**src/rtl/crc_arb_pkg.sv**
```systemverilog
// Shared definitions for the round-robin CRC arbiter: FSM state encoding and width defaults.
package crc_arb_pkg;

    localparam int DATA_W_DEF = 32;
    localparam int CRC_W_DEF  = 6;

    typedef enum logic [1:0] {
        ST_IDLE  = 2'd0,
        ST_SHIFT = 2'd1,
        ST_DONE  = 2'd2
    } state_t;

endpackage

```
**src/rtl/crc_serial_engine.sv**
```systemverilog
// Bit-serial CRC datapath: one message bit per shift_en cycle, MSB first, CRC cleared on load.
module crc_serial_engine
    import crc_arb_pkg::*;
#(
    parameter int DATA_W = DATA_W_DEF,
    parameter int CRC_W  = CRC_W_DEF
)(
    input  logic              clk,
    input  logic              reset,
    input  logic              load,
    input  logic              shift_en,
    input  logic [DATA_W-1:0] data,
    input  logic [CRC_W-1:0]  poly,
    output logic [CRC_W-1:0]  crc
);

    logic [DATA_W-1:0] msg_reg;
    logic [CRC_W-1:0]  poly_reg;
    logic [CRC_W-1:0]  crc_reg;
    logic [CRC_W-1:0]  crc_next;
    logic              feedback;

    always_comb begin
        feedback = crc_reg[CRC_W-1] ^ msg_reg[DATA_W-1];
        crc_next = {crc_reg[CRC_W-2:0], 1'b0} ^ (feedback ? poly_reg : '0);
    end

    always_ff @(posedge clk) begin
        if (reset) begin
            msg_reg  <= '0;
            poly_reg <= '0;
            crc_reg  <= '0;
        end else if (load) begin
            msg_reg  <= data;
            poly_reg <= poly;
            crc_reg  <= '0;
        end else if (shift_en) begin
            crc_reg  <= crc_next;
            msg_reg  <= {msg_reg[DATA_W-2:0], 1'b0};
        end
    end

    assign crc = crc_reg;

endmodule

```
**src/rtl/crc_arbiter.sv**
```systemverilog
// Round-robin arbiter sharing one bit-serial CRC engine among NUM_REQ requesters.
// Optional macro CRC_ARB_PRIO0_EN gives requester 0 absolute priority without moving rr_ptr.
module crc_arbiter
    import crc_arb_pkg::*;
#(
    parameter int NUM_REQ = 4,
    parameter int DATA_W  = DATA_W_DEF,
    parameter int CRC_W   = CRC_W_DEF,
    localparam int ID_W   = (NUM_REQ > 1) ? $clog2(NUM_REQ) : 1,
    localparam int CNT_W  = (DATA_W > 1) ? $clog2(DATA_W) : 1
)(
    input  logic                      clk,
    input  logic                      reset,
    input  logic [NUM_REQ-1:0]        req_valid,
    output logic [NUM_REQ-1:0]        req_ready,
    input  logic [NUM_REQ*DATA_W-1:0] req_data,
    input  logic [NUM_REQ*CRC_W-1:0]  req_poly,
    output logic                      out_valid,
    input  logic                      out_ready,
    output logic [CRC_W-1:0]          out_crc,
    output logic [ID_W-1:0]           out_id,
    output logic                      busy
);

    state_t            state_reg;
    logic [ID_W-1:0]   rr_ptr_reg;
    logic [ID_W-1:0]   out_id_reg;
    logic [CNT_W-1:0]  bit_cnt_reg;
    logic              out_valid_reg;

    logic [DATA_W-1:0] data_arr [NUM_REQ];
    logic [CRC_W-1:0]  poly_arr [NUM_REQ];

    logic              grant_found;
    logic [ID_W-1:0]   grant_idx;
    logic              advance;
    logic [ID_W-1:0]   rr_next;
    logic              accept;
    logic              shift_en;
    logic [CRC_W-1:0]  crc_value;

    for (genvar gi = 0; gi < NUM_REQ; gi++) begin : g_req
        assign data_arr[gi]  = req_data[gi*DATA_W +: DATA_W];
        assign poly_arr[gi]  = req_poly[gi*CRC_W +: CRC_W];
        assign req_ready[gi] = accept && (grant_idx == ID_W'(gi));
    end

    // First valid requester at or after rr_ptr, wrapping modulo NUM_REQ.
    always_comb begin
        logic [ID_W:0] sum;
        grant_found = 1'b0;
        grant_idx   = '0;
        advance     = 1'b1;
        sum         = '0;
        for (int k = 0; k < NUM_REQ; k++) begin
            sum = {1'b0, rr_ptr_reg} + (ID_W+1)'(k);
            if (sum >= (ID_W+1)'(NUM_REQ)) begin
                sum = sum - (ID_W+1)'(NUM_REQ);
            end
            if (!grant_found && req_valid[sum[ID_W-1:0]]) begin
                grant_found = 1'b1;
                grant_idx   = sum[ID_W-1:0];
            end
        end
`ifdef CRC_ARB_PRIO0_EN
        if (req_valid[0]) begin
            grant_found = 1'b1;
            grant_idx   = '0;
            advance     = 1'b0;
        end
`endif
    end

    assign rr_next  = (grant_idx == ID_W'(NUM_REQ-1)) ? '0 : grant_idx + ID_W'(1);
    assign accept   = (state_reg == ST_IDLE) && grant_found && !reset;
    assign shift_en = (state_reg == ST_SHIFT);

    always_ff @(posedge clk) begin
        if (reset) begin
            state_reg     <= ST_IDLE;
            rr_ptr_reg    <= '0;
            out_id_reg    <= '0;
            bit_cnt_reg   <= '0;
            out_valid_reg <= 1'b0;
        end else begin
            case (state_reg)
                ST_IDLE: begin
                    if (accept) begin
                        state_reg   <= ST_SHIFT;
                        bit_cnt_reg <= '0;
                        out_id_reg  <= grant_idx;
                        if (advance) begin
                            rr_ptr_reg <= rr_next;
                        end
                    end
                end
                ST_SHIFT: begin
                    if (bit_cnt_reg == CNT_W'(DATA_W-1)) begin
                        state_reg     <= ST_DONE;
                        out_valid_reg <= 1'b1;
                    end else begin
                        bit_cnt_reg <= bit_cnt_reg + CNT_W'(1);
                    end
                end
                ST_DONE: begin
                    if (out_ready) begin
                        state_reg     <= ST_IDLE;
                        out_valid_reg <= 1'b0;
                    end
                end
                default: begin
                    state_reg     <= ST_IDLE;
                    out_valid_reg <= 1'b0;
                end
            endcase
        end
    end

    // The engine is idle outside SHIFT, so its CRC register doubles as the held result.
    crc_serial_engine #(
        .DATA_W (DATA_W),
        .CRC_W  (CRC_W)
    ) u_engine (
        .clk      (clk),
        .reset    (reset),
        .load     (accept),
        .shift_en (shift_en),
        .data     (data_arr[grant_idx]),
        .poly     (poly_arr[grant_idx]),
        .crc      (crc_value)
    );

    assign out_valid = out_valid_reg;
    assign out_crc   = crc_value;
    assign out_id    = out_id_reg;
    assign busy      = (state_reg != ST_IDLE) && !reset;

endmodule

```
**config.mk**
```make
export PLATFORM = asap7
export DESIGN_NAME = crc_arbiter
export DESIGN_NICKNAME = d
export VERILOG_FILES = /design/src/rtl/crc_arb_pkg.sv /design/src/rtl/crc_serial_engine.sv /design/src/rtl/crc_arbiter.sv
export SDC_FILE = /design/constraint.sdc
export NUM_CORES = 1
export LEC_CHECK = 0
export BUFFER_PORTS_ARGS = -buffer_cell BUFx4_ASAP7_75t_R
export CAP_MARGIN = 0
export CORE_UTILIZATION = 57
export CORNER = WC
export DETAILED_ROUTE_END_ITERATION = 6
export GPL_ROUTABILITY_DRIVEN = 1
export GPL_TIMING_DRIVEN = 0
export PLACE_DENSITY = 0.86
export SLEW_MARGIN = 20
export SYNTH_ARGS = -nofsm -noshare
export SYNTH_HDL_FRONTEND = slang
export SYNTH_HIERARCHICAL = 1
export SYNTH_MINIMUM_KEEP_SIZE = 0
export SYNTH_SLANG_ARGS = --single-unit
```
**constraint.sdc**
```tcl
# times in ps, capacitances in fF
create_clock -name clk -period 660 [get_ports clk]
set_input_delay 132 -clock clk [delete_from_list [all_inputs] [get_ports clk]]
set_output_delay 132 -clock clk [all_outputs]
set_load 1 [all_outputs]
```
; ---- Word-level counts from Yosys, hierarchy flattened
; Index checks and enable logic that the tools add are counted.
[totals]
ff_bits = 56
out_inout_bits = 14
[classes]
add_sub_neg = 9
n_lt_le_gt_ge = 9
eq_ne = 10
mux = 40
bitwise_logic = 4
reduce_logical = 24
[ops]
columns = cell, count
row1 = 2-to-1 mux 32 bit, 4
row2 = binary-select mux 32 bit (select 2 bit), 1
row3 = 2-to-1 mux 2 bit, 12
row4 = 2-to-1 mux 6 bit, 3
row5 = binary-select mux 6 bit (select 2 bit), 1
row6 = greater-or-equal comparator 3 bit (second input constant), 4
row7 = < comparator 2 x 3 -> 1 bit (second input constant), 4
row8 = logical AND 1 bit, 10
row9 = 2-to-1 mux 1 bit, 10
row10 = 2-to-1 mux 5 bit, 2
row11 = case mux 5 bit (2 select lines), 1
row12 = AND reduction 3 bit, 3
row13 = binary-select mux 1 bit (select 2 bit), 4
row14 = subtractor 2 x 1 -> 2 bit (second input constant), 4
row15 = adder 2 x 2 -> 3 bit (second input constant), 2
row16 = equality test 2 bit (second input constant), 3
row17 = inequality test 2 bit (second input constant), 3
row18 = case mux 2 bit (3 select lines), 1
row19 = nonzero test 2 bit, 3
row20 = bitwise XOR 6 bit, 1
row21 = adder 5 x 1 -> 5 bit (second input constant), 1
row22 = equality test 5 bit (second input constant), 1
row23 = equality test 2 x 1 -> 1 bit (second input constant), 2
row24 = logical NOT 1 bit, 4
row25 = other kinds (11), 12

; ---- Depth between registers and ports, before layout
; Gate-level depths: netlist of run 1.
[logic_depth]
ltp_word = 19
mapped_depth = 9
mapped_depth_nobuf = 7

; ---- By module
; Netlist of run 1, hierarchy kept.
[by_module_without_submodules]
columns = mod, instances, cells_per_inst, area_each_um2, seq_area_each_um2
row1 = crc_serial_engine, 1, 267, 34.525, 12.830
row2 = crc_arbiter, 1, 312, 30.603, 3.499

; ---- Worst setup path after synthesis of run 1
; Ideal clock, no wire load.
[synth_path]
path_kind = input to output
from = input port req_valid[0]
to = output port req_ready[1]
arrival_time_ps = 362.1
t_required_ps = 528.0
slack_ps = 165.9
cell_stages = 5
path_buffers = 1
path_cell_list = AND2x2 > AO21x2 > AOI211x1 > BUFx2 > AND3x1
[synth_between]
elab_chain_cells = 15
[synth_lines]
columns = element, line
row1 = "start, declared", crc_arbiter.sv:14  ; input logic [NUM_REQ-1:0] req_valid,
row2 = binary-select mux 1 bit (select 2 bit), crc_arbiter.sv:60  ; if (!grant_found && req_valid[sum[ID_W-1:0]]) begin
row3 = 2-to-1 mux 1 bit (implied by the code), crc_arbiter.sv:60
row4 = 2-to-1 mux 1 bit, crc_arbiter.sv:60
row5 = logical NOT 1 bit, crc_arbiter.sv:60
row6 = logical AND 1 bit, crc_arbiter.sv:60
row7 = 2-to-1 mux 1 bit, crc_arbiter.sv:60
row8 = logical NOT 1 bit, crc_arbiter.sv:60
row9 = logical AND 1 bit, crc_arbiter.sv:60
row10 = 2-to-1 mux 1 bit, crc_arbiter.sv:60
row11 = logical NOT 1 bit, crc_arbiter.sv:60
row12 = logical AND 1 bit, crc_arbiter.sv:60
row13 = 2-to-1 mux 1 bit, crc_arbiter.sv:60
row14 = logical AND 1 bit (2 in series), crc_arbiter.sv:75  ; assign accept = (state_reg == ST_IDLE) && grant_found && !reset;
row15 = logical AND 1 bit *, crc_arbiter.sv:45  ; assign req_ready[gi] = accept && (grant_idx == ID_W'(gi));
row16 = "end, declared", crc_arbiter.sv:15  ; output logic [NUM_REQ-1:0] req_ready,
; Every way passes the cells marked *; elsewhere a longest branch is shown, timed or not. The select of a mux whose other input is x is not followed.

; ---- Worst setup path in the final report of run 1
[layout_path]
from = register rr_ptr_reg[1]
to = output port req_ready[1]
[layout_between]
elab_chain_cells = 17
[layout_lines]
columns = element, line
row1 = "start, declared", crc_arbiter.sv:26  ; logic [ID_W-1:0] rr_ptr_reg;
row2 = "start signal, assigned", crc_arbiter.sv:93  ; rr_ptr_reg <= rr_next;
row3 = branches (longest 16 deep; another with adder 2 x 1 -> 3 bit), --
row4 = logical AND 1 bit *, crc_arbiter.sv:45
; Mark *: on every way between the ends. The select of a mux whose other input is x is not followed.

==> reports/results.ini, run 1 <==
[floorplan]
ioPinCount = 173
die_h_microns = 12.7
rows = 39
die_area_sq_um = 161
die_w_microns = 12.7
start_util_pct = 58.1
core-area_sq_um = 112

[clocking]
cts.hold.buffers_added = 0
clk_pin_slew_ps = 47
cts_tree = built
cts-buffers-inserted = 5
htree_levels = 2
insertion_delay_ps = 88
cts_root_buf = BUFx4
cts_sinks = 56
cts_setup_buffers = 0
clock_path_buffers = 2
cts-resized-gates = 0

[logic_synthesis]
syn_nets = 738
synth_most_common_cell = AND3x1
netlist_top_cells_count = AND3x1, DFFHQNx1, BUFx2
synth-adder-area-share_pct = 0
yosysTopAreaCellShare_pct = 25.1
syn_area_per_cell_sq_um = 0.112
synth_compound_area_share_pct = 18.7
yosysTopAreaCell = DFFHQNx1
ys_async_sr_fraction_pct = 0
synthFlopType = DFFHQNx1
syn-cell-area_sq_um = 65.1
seq_area_frac_synth_pct = 25.1
synth.top_cells.by_area = DFFHQNx1, AND3x1, OA211x2
syn_inst = 579
synth_comb_area_leader = simple AND/OR/NAND/NOR gates
synthSimpleGateAreaFrac_pct = 44.3
synth_seq_cells = 56
synth.distinct_cells = 31
synth_warnings = 33
synth_xor_area_share_pct = 0.493

[finish]
largest_reg_flops = 32
layout.nets = 917
multi_input_area_sq_um = 41.4
drive_gt1_share_pct = 46.7
seq_area_sq_um = 16.3
diodes = 0
fillers = 639
synthToLayoutAreaGrowth_pct = 31.5
fin_cells = 836

[setup_path]
cp-startpoint = rr_ptr_reg[1]
endpoint_kind = primary output
cp-start-kind = flop
path_class = flop to primary output
rr_worst_depth = 8
cp.arrival_ps = 510
worst-path-max-fanout = 10
crit-reg2reg-launch = rr_ptr_reg[1]
timing.rr.end = u_engine/poly_reg[5]
cp.required_ps = 528
r2r_slack_ps = 157
endpoint = req_ready[1]

[route]
viasPerCell = 7.44
drt_wl_total_microns = 1890
vias = 6224
detail-route-antenna-nets = 0
drt_iter0_markers = 134
drcViolationCount = 0
drt-pass1-iter-count = 4
routedWlPerCell_microns = 2.26

[placed_design]
dp_cells = 829
post-dp-hpwl_microns = 1570
gp_congestion = 0.613
portBuffers = 172

[status]
status = completed

[global_route]
grt_pass1_wl_microns = 2910
overflow = 0
grt_pass1_vias = 5983
grt_max_degree = 17
groute.usage.overall_pct = 13.9

[timing]
setup-violations-final = 0
tightest_slew_ps = 122
finalSetupTns_ps = 0
hold_viol_final = 0
finalMaxSlewViolations = 0
fmax_mhz = 1560
skew_ps = 7.25
relSlewSlack_pct = 62.0
rsz0062_at_grt = no
min_period_ps = 642
fin_crit_sh_pct = 97.3
hold_slack_ps = 68.8

[pwr]
ir_worst_vdd_uv = 2600
p_leak_nw = 1150
p_per_area_mw_per_mm2 = 3910
p_total_w = 0.000335

[hold_path]
hp-class = input pin to flop

[run]
maxCapViolations = 0

==> power breakdown <==
part | internal [W] | switching, W | leakage, nW
clock | 0.0000119 | 0.0000254 | 10.4
combinational | 0.000106 | 0.0000863 | 989
sequential | 0.0000964 | 0.00000743 | 152
==> logic make-up (layout without fill, tap and decap cells) <==
| group | count (synthesis) | count (layout) |
|---|---|---|
| buffers and inverters | 100 | 279 |
| xor gates and xnor gates | 2 | 2 |
| AOI/OAI and AO/OA | 111 | 111 |
| and+or+nand+nor | 310 | 310 |
| DFF | 56 | 56 |
==> routing by layer <==
metal | track usage, % | vias to the layer above | wire [microns] | share of wire [%]
M1 | - | 2418 | - | -
M5 | 6.67 | 0 | 152 | 8.0
M6 | 0 | 0 | 0 | 0
M4 | 5.99 | 131 | 266 | 14
M7 | 0 | - | 0 | 0
M2 | 29.4 | 3141 | 621 | 33
M3 | 26.3 | 534 | 853 | 45
==> how the worst min path moves through the flow <==
stage | startpoint | endpoint | slack [ps] | cells after the start
after floorplan | bit_cnt_reg[3] | bit_cnt_reg[3] | 89 | 1
after global placement | bit_cnt_reg[3] | bit_cnt_reg[3] | 93 | 1
after detailed placement | bit_cnt_reg[3] | bit_cnt_reg[3] | 94 | 1
after CTS | reset | u_engine/msg_reg[0] | 68 | 2
after global routing | reset | u_engine/msg_reg[0] | 66 | 2
final | reset | u_engine/msg_reg[0] | 69 | 2
==> final cells by class <==
cell class | count | area share, %
clock buffers | 5 | 0.596
clock inverters | 2 | 0.170
plain buffers | 59 | 6.40
repair buffers | 172 | 20.5
inverters | 41 | 2.23
well taps | 78 | 2.66
flip-flops and latches | 56 | 19.1
multi-input cells | 423 | 48.4
==> metrics by stage <==
stage / worst slack (ps) / area (sq um) / util, %
6_report: 17.8 / 85.6 / 76.4
5_1_grt: 7.17 / 85.6 / 76.4
3_5_place_dp: 54.9 / 85.0 / 75.8
4_1_cts: 20.8 / 85.6 / 76.4
3_3_place_gp: 64.3 / 85.0 / 75.8
2_1_floorplan: 166 / 65.1 / -
==> critical path, cell delays in order, from the launching register on <==
cell      delay [ps]
DFFHQNx1         107
AND2x2            46
AO21x2            43
AOI211x1          64
BUFx2             76
AND3x1            48
BUFx4             37
==> layout by cell type (no fill, tap or decap) <==
| cell | count |
|---|---|
| AO211x2 | 2 |
| AO21x1 | 27 |
| AND2x2 | 20 |
| BUFx4 | 177 |
| INVx2 | 2 |
| BUFx12f | 4 |
| OA21x2 | 27 |
| AO21x2 | 2 |
| AOI221x1 | 1 |
| AND2x4 | 18 |
| BUFx4f | 1 |
| OR2x2 | 1 |
| BUFx3 | 6 |
| NOR2x1 | 10 |
| OR4x1 | 41 |
| OA211x2 | 39 |
| BUFx6f | 4 |
| OR5x1 | 3 |
| NAND2x1 | 42 |
| INVx3 | 3 |
| INVx1 | 37 |
| INVx5 | 1 |
| OA22x2 | 1 |
| AOI211x1 | 2 |
| DFFHQNx1 | 56 |
| XNOR2x2 | 2 |
| AND3x1 | 166 |
| BUFx2 | 44 |
| OR3x1 | 7 |
| AOI21x1 | 4 |
| AND4x1 | 2 |
| OAI21x1 | 6 |
Note: power is estimated with default switching activity, not from simulation.
==> inputs of run 2 (changes only) <==
--- a/config.mk
+++ b/config.mk
@@ -7,6 +7,7 @@
 export LEC_CHECK = 0
 export BUFFER_PORTS_ARGS = -buffer_cell BUFx4_ASAP7_75t_R
 export CAP_MARGIN = 0
+export CORE_ASPECT_RATIO = 0.75
 export CORE_UTILIZATION = 57
 export CORNER = WC
 export DETAILED_ROUTE_END_ITERATION = 6
==> constraint.sdc (replaced) <==
# times in ps, capacitances in fF
create_clock -name clk -period 820 [get_ports clk]
set_input_delay 164 -clock clk [delete_from_list [all_inputs] [get_ports clk]]
set_output_delay 164 -clock clk [all_outputs]
set_load 1 [all_outputs]
==> reports/results.ini, run 2 (synthesis results as in run 1) <==
[status]
status = completed

[route]
wl_m2_microns = 696  ; +12%
route.m3.wl_microns = 828  ; -2.9%
detail-route-antenna-nets = 0  ; unchanged
routedWlPerCell_microns = 2.38  ; +5.0%
drt_iter0_markers = 168  ; +25%
m4_length_microns = 317  ; +19%
drt_wl_total_microns = 1960  ; +3.6%
drcViolationCount = 0  ; unchanged
drt-pass1-iter-count = 4  ; unchanged
vias = 6305  ; +1.3%
viasPerCell = 7.64  ; +2.7%

[pwr]
p_per_area_mw_per_mm2 = 3200  ; -18%
p_int_w = 0.000174  ; -19%
ir_worst_vdd_uv = 1210  ; -53%
p_total_w = 0.000273  ; -18%
p_clk_share_pct = 11.6  ; +0.5 points
swShare_pct = 36.0  ; +0.43 points
seq_power_share_pct = 30.6  ; -0.5 points
p_leak_nw = 1150  ; +0.17%
combPwrFrac_pct = 57.8  ; about the same
power.switching_w = 0.0000985  ; -17%

[setup_path]
worst-path-buf-inv = 2  ; unchanged
cp.depth = 6  ; unchanged
cpPeakStageDelay_ps = 108  ; about the same
cp.arrival_ps = 515  ; +4 ps
critical-path-top-delay-family = buffers and inverters
path_class = flop to primary output
endpoint_kind = primary output
rr_worst_depth = 9  ; +1
worstPathCellList = AND2x2, AO21x2, AOI211x1, BUFx2, AND3x1, BUFx4
cp_slowest_cell = DFFHQNx1
cp-start-kind = flop
worst-path-max-fanout = 10  ; unchanged
cp.required_ps = 656  ; +128 ps

[clocking]
clk_pin_slew_ps = 47  ; about the same
cts_sinks = 56  ; unchanged
clock_path_buffers = 2  ; unchanged
cts.hold.buffers_added = 0  ; unchanged
insertion_delay_ps = 89  ; about the same
cts_tree = built
cts-buffers-inserted = 5  ; unchanged
cts_setup_buffers = 0  ; unchanged
cts_root_buf = BUFx4
htree_levels = 2  ; unchanged
cts-resized-gates = 0  ; unchanged

[timing]
setup-violations-final = 0  ; unchanged
tightest_slew_ps = 135  ; +13.8 ps
rsz0062_at_grt = no
finalMaxSlewViolations = 0  ; unchanged
hold_viol_final = 0  ; unchanged
fin_ws_ps = 141  ; +124 ps
fin_crit_sh_pct = 82.8
relSlewSlack_pct = 57.7  ; -4.3 points
hold_slack_ps = 97.0  ; +28.2 ps
fmax_mhz = 1470
finalSetupTns_ps = 0  ; unchanged
skew_ps = 6.27  ; -0.978 ps
min_period_ps = 679

[placed_design]
post-dp-hpwl_microns = 1600  ; +2.5%
gp_congestion = 0.598  ; -2.5%
portBuffers = 172  ; unchanged
pre_cts_ws_ps = 152  ; +96.9 ps

[global_route]
grt_pass1_vias = 5973  ; -0.17%
groute.usage.overall_pct = 14.5  ; +0.63 points
overflow = 0  ; unchanged
grt_pass1_wl_microns = 2970  ; +2.2%
grt_max_degree = 18  ; +1

[floorplan]
die_w_microns = 14.3  ; +13%
rows = 33  ; -15%
core-area_sq_um = 110  ; -2.1%
die_h_microns = 11.3  ; -11%
ioPinCount = 173  ; unchanged
die_area_sq_um = 161  ; +0.27%
start_util_pct = 59.4  ; +1.2 points

[hold_path]
hold_path_depth = 1  ; -1
hp-class = flop to flop

[finish]
layout.nets = 917  ; unchanged
synthToLayoutAreaGrowth_pct = 31.1
mostFrequentLayoutCell = BUFx4
diodes = 0  ; unchanged
final_util_pct = 77.8  ; +1.4 points
final_cell_mix = BUFx4, AND3x1, DFFHQNx1
drive_gt1_share_pct = 46.8  ; +0.070 points
largest_reg_flops = 32  ; unchanged

[run]
maxCapViolations = 0  ; unchanged

[run 2: worst paths after layout]
check | start | endpoint | slack [ps]
setup reg to reg | rr_ptr_reg[1] | u_engine/msg_reg[6] | 308
hold reg to reg | bit_cnt_reg[3] | bit_cnt_reg[3] | 97
setup / recovery | rr_ptr_reg[1] | req_ready[1] | 141
hold / removal | bit_cnt_reg[3] | bit_cnt_reg[3] | 97
[run 2: metal layers]
layer	part of all wire (%)	vias to the layer above	global-route usage, %
M4	16	131	7.97
M2	35	3134	32.4
M1	-	2419	-
M5	6.1	0	4.55
M6	0	0	0
M3	42	621	26.3
M7	0	-	0
[run 2: power groups by stage]
stage / Clock [W] / Combinational (W) / Sequential (W)
detailed placement: 0 / 0.000155 / 0.0000867
CTS: 0.0000317 / 0.000156 / 0.0000838
global placement: 0 / 0.000153 / 0.0000864
floorplan: 0 / 0.000119 / 0.0000859
global route: 0.0000335 / 0.000163 / 0.0000843
finish: 0.0000316 / 0.000158 / 0.0000838
[run 2: worst register-to-register path, stage delays in order (launching register included)]
cell and delay [ps]:
DFFHQNx1 108, AND2x2 46, AO21x2 42, AOI211x1 69, BUFx6f 58, BUFx6f 35, AND3x1 39, OR4x1 32
AND2x2 34, OA21x2 30
[run 2: final cells by class]
type	instances	area, sq um
plain buffers	59	5.48
clock buffers	6	0.583
multi-input cells	423	41.4
clock inverters	2	0.190
inverters	41	1.91
repair buffers	172	17.6
well taps	66	1.92
flip-flops and latches	56	16.3
fillers	579	24.3
[run 2: through the flow]
| stage | std cells | instance area, sq um |
|---|---|---|
| floorplan | 579 | 65.1 |
| global placement | 817 | 84.6 |
| detailed placement | 817 | 84.6 |
| CTS | 825 | 85.4 |
| global route | 825 | 85.4 |
| finish | 825 | 85.4 |
==> inputs of run 3 (changes only) <==
--- a/config.mk
+++ b/config.mk
@@ -8,12 +8,12 @@
 export BUFFER_PORTS_ARGS = -buffer_cell BUFx4_ASAP7_75t_R
 export CAP_MARGIN = 0
 export CORE_ASPECT_RATIO = 0.75
-export CORE_UTILIZATION = 57
+export CORE_UTILIZATION = 53
 export CORNER = WC
 export DETAILED_ROUTE_END_ITERATION = 6
 export GPL_ROUTABILITY_DRIVEN = 1
 export GPL_TIMING_DRIVEN = 0
-export PLACE_DENSITY = 0.86
+export PLACE_DENSITY = 0.81
 export SLEW_MARGIN = 20
 export SYNTH_ARGS = -nofsm -noshare
 export SYNTH_HDL_FRONTEND = slang
==> constraint.sdc (replaced) <==
# times in ps, capacitances in fF
create_clock -name clk -period 670 [get_ports clk]
set_input_delay 134 -clock clk [delete_from_list [all_inputs] [get_ports clk]]
set_output_delay 134 -clock clk [all_outputs]
set_load 1 [all_outputs]
==> reports/results.ini, run 3 (synthesis results as in run 1) <==
[clocking]
insertion_delay_ps = 89  ; about the same
cts_tree = built
htree_levels = 2  ; unchanged
cts-buffers-inserted = 5  ; unchanged
cts_setup_buffers = 0  ; unchanged
cts-resized-gates = 0  ; unchanged
cts.hold.buffers_added = 0  ; unchanged
clock_path_buffers = 2  ; unchanged
clk_pin_slew_ps = 53  ; +7 ps
cts_sinks = 56  ; unchanged
cts_root_buf = BUFx4

[pwr]
ir_worst_vdd_uv = 1620  ; +33%
seq_power_share_pct = 29.3  ; -1.3 points
power.switching_w = 0.000125  ; +27%
combPwrFrac_pct = 55.5  ; -2.3 points
p_int_w = 0.000224  ; +29%
p_per_area_mw_per_mm2 = 4060  ; +27%
swShare_pct = 35.7  ; -0.35 points
p_leak_nw = 1160  ; +0.86%
p_clk_share_pct = 15.2  ; +3.6 points

[setup_path]
worstPathCellList = AND2x2, AO21x2, AOI211x1, BUFx2, AND3x1, BUFx4
worst-path-buf-inv = 2  ; unchanged
cp-start-kind = flop
worst-path-max-fanout = 10  ; unchanged
cp.arrival_ps = 522  ; +8 ps
cp.required_ps = 536  ; -120 ps
cp-startpoint = rr_ptr_reg[1]
cp_slowest_cell = DFFHQNx1
cpPeakStageDelay_ps = 112  ; +4 ps
endpoint_kind = primary output
crit-reg2reg-launch = rr_ptr_reg[1]
critical-path-top-delay-family = buffers and inverters
path_class = flop to primary output

[timing]
tightest_slew_ps = 131  ; -4.21 ps
setup-violations-final = 0  ; unchanged
fin_crit_sh_pct = 97.9
relSlewSlack_pct = 59.0  ; +1.3 points
rsz0062_at_grt = no
finalSetupTns_ps = 0  ; unchanged
hold_viol_final = 0  ; unchanged
min_period_ps = 656
skew_ps = 6.83  ; +0.553 ps
finalMaxSlewViolations = 0  ; unchanged
fmax_mhz = 1520
hold_slack_ps = 63.9  ; -33.1 ps
fin_ws_ps = 13.8  ; -128 ps

[global_route]
grt_pass1_vias = 6055  ; +1.4%
overflow = 0  ; unchanged
grt_max_degree = 20  ; +2
grt_pass1_wl_microns = 3050  ; +2.4%
groute.usage.overall_pct = 14.0  ; -0.50 points

[finish]
diodes = 0  ; unchanged
synthToLayoutAreaGrowth_pct = 32.2
final_cell_mix = BUFx4, AND3x1, DFFHQNx1
mostFrequentLayoutCell = BUFx4
layout.nets = 917  ; unchanged
drive_gt1_share_pct = 46.8  ; unchanged
design_area_sq_um = 86.1  ; +0.87%
largest_reg_flops = 32  ; unchanged
final_util_pct = 71.5  ; -6.3 points

[route]
routedWlPerCell_microns = 2.43  ; +2.4%
viasPerCell = 7.70  ; +0.81%
detail-route-antenna-nets = 0  ; unchanged
drt_iter0_markers = 197  ; +17%
vias = 6387  ; +1.3%
drcViolationCount = 0  ; unchanged
drt_wl_total_microns = 2020  ; +2.9%
drt-pass1-iter-count = 4  ; unchanged

[placed_design]
post-dp-hpwl_microns = 1620  ; +1.2%
pre_cts_ws_ps = 64.0  ; -87.8 ps
gp_congestion = 0.579  ; -3.1%
portBuffers = 172  ; unchanged
post_dp_cell_area_sq_um = 84.7  ; +0.14%

[status]
status = completed

[run]
maxCapViolations = 0  ; unchanged

[floorplan]
ioPinCount = 173  ; unchanged
die_h_microns = 11.6  ; +3.0%
core-area_sq_um = 120  ; +9.8%
start_util_pct = 54.1  ; -5.3 points
die_area_sq_um = 172  ; +6.3%
die_w_microns = 14.8  ; +3.2%
rows = 35  ; +6.1%

[hold_path]
hold_start = reset
hp-class = input pin to flop

-- run 3: layout make-up --
type                    count  area [sq um]
multi-input cells         423          41.4
fillers                   663          34.3
repair buffers            172          17.6
flip-flops and latches     56          16.3
plain buffers              59          5.48
well taps                  70          2.04
inverters                  41          1.91
clock buffers               6         0.948
clock inverters             2         0.452
-- run 3: per-layer routing --
metal	track usage [%]	routed length, microns
M4	5.84	300
M3	25.2	863
M6	0	0
M2	33.5	740
M5	4.33	113
M7	0	0
-- run 3: path summary, 6_finish.rpt --
kind,slack (ps),cells after the start,to
worst max-delay path,14,6,req_ready[3]
worst min-delay path,64,2,u_engine/msg_reg[0]
worst max register to register,146,9,u_engine/msg_reg[9]
worst min register to register,96,1,bit_cnt_reg[3]
-- run 3: metrics by stage --
step | power (W) | cells
after global routing | 0.000358 | 829
after detailed placement | 0.000296 | 821
after CTS | 0.000347 | 829
after global placement | 0.000295 | 821
final | 0.000350 | 829
after floorplan | 0.000251 | 579
-- run 3: worst reg2reg max path, stage by stage (launching register included) --
cell and delay [ps]:
DFFHQNx1 112, AND2x2 48, AO21x2 43, AOI211x1 68, BUFx6f 57, BUFx6f 35, AND3x1 43, OR4x1 35
AO21x1 37, AND2x4 28
-- run 3: power by group through the flow --
stage	clock network, W	logic, W	registers [W]
after floorplan	0	0.000146	0.000105
after global placement	0	0.000189	0.000106
after detailed placement	0	0.000191	0.000106
after CTS	0.0000527	0.000192	0.000102
after global routing	0.0000549	0.000200	0.000103
final	0.0000531	0.000194	0.000102
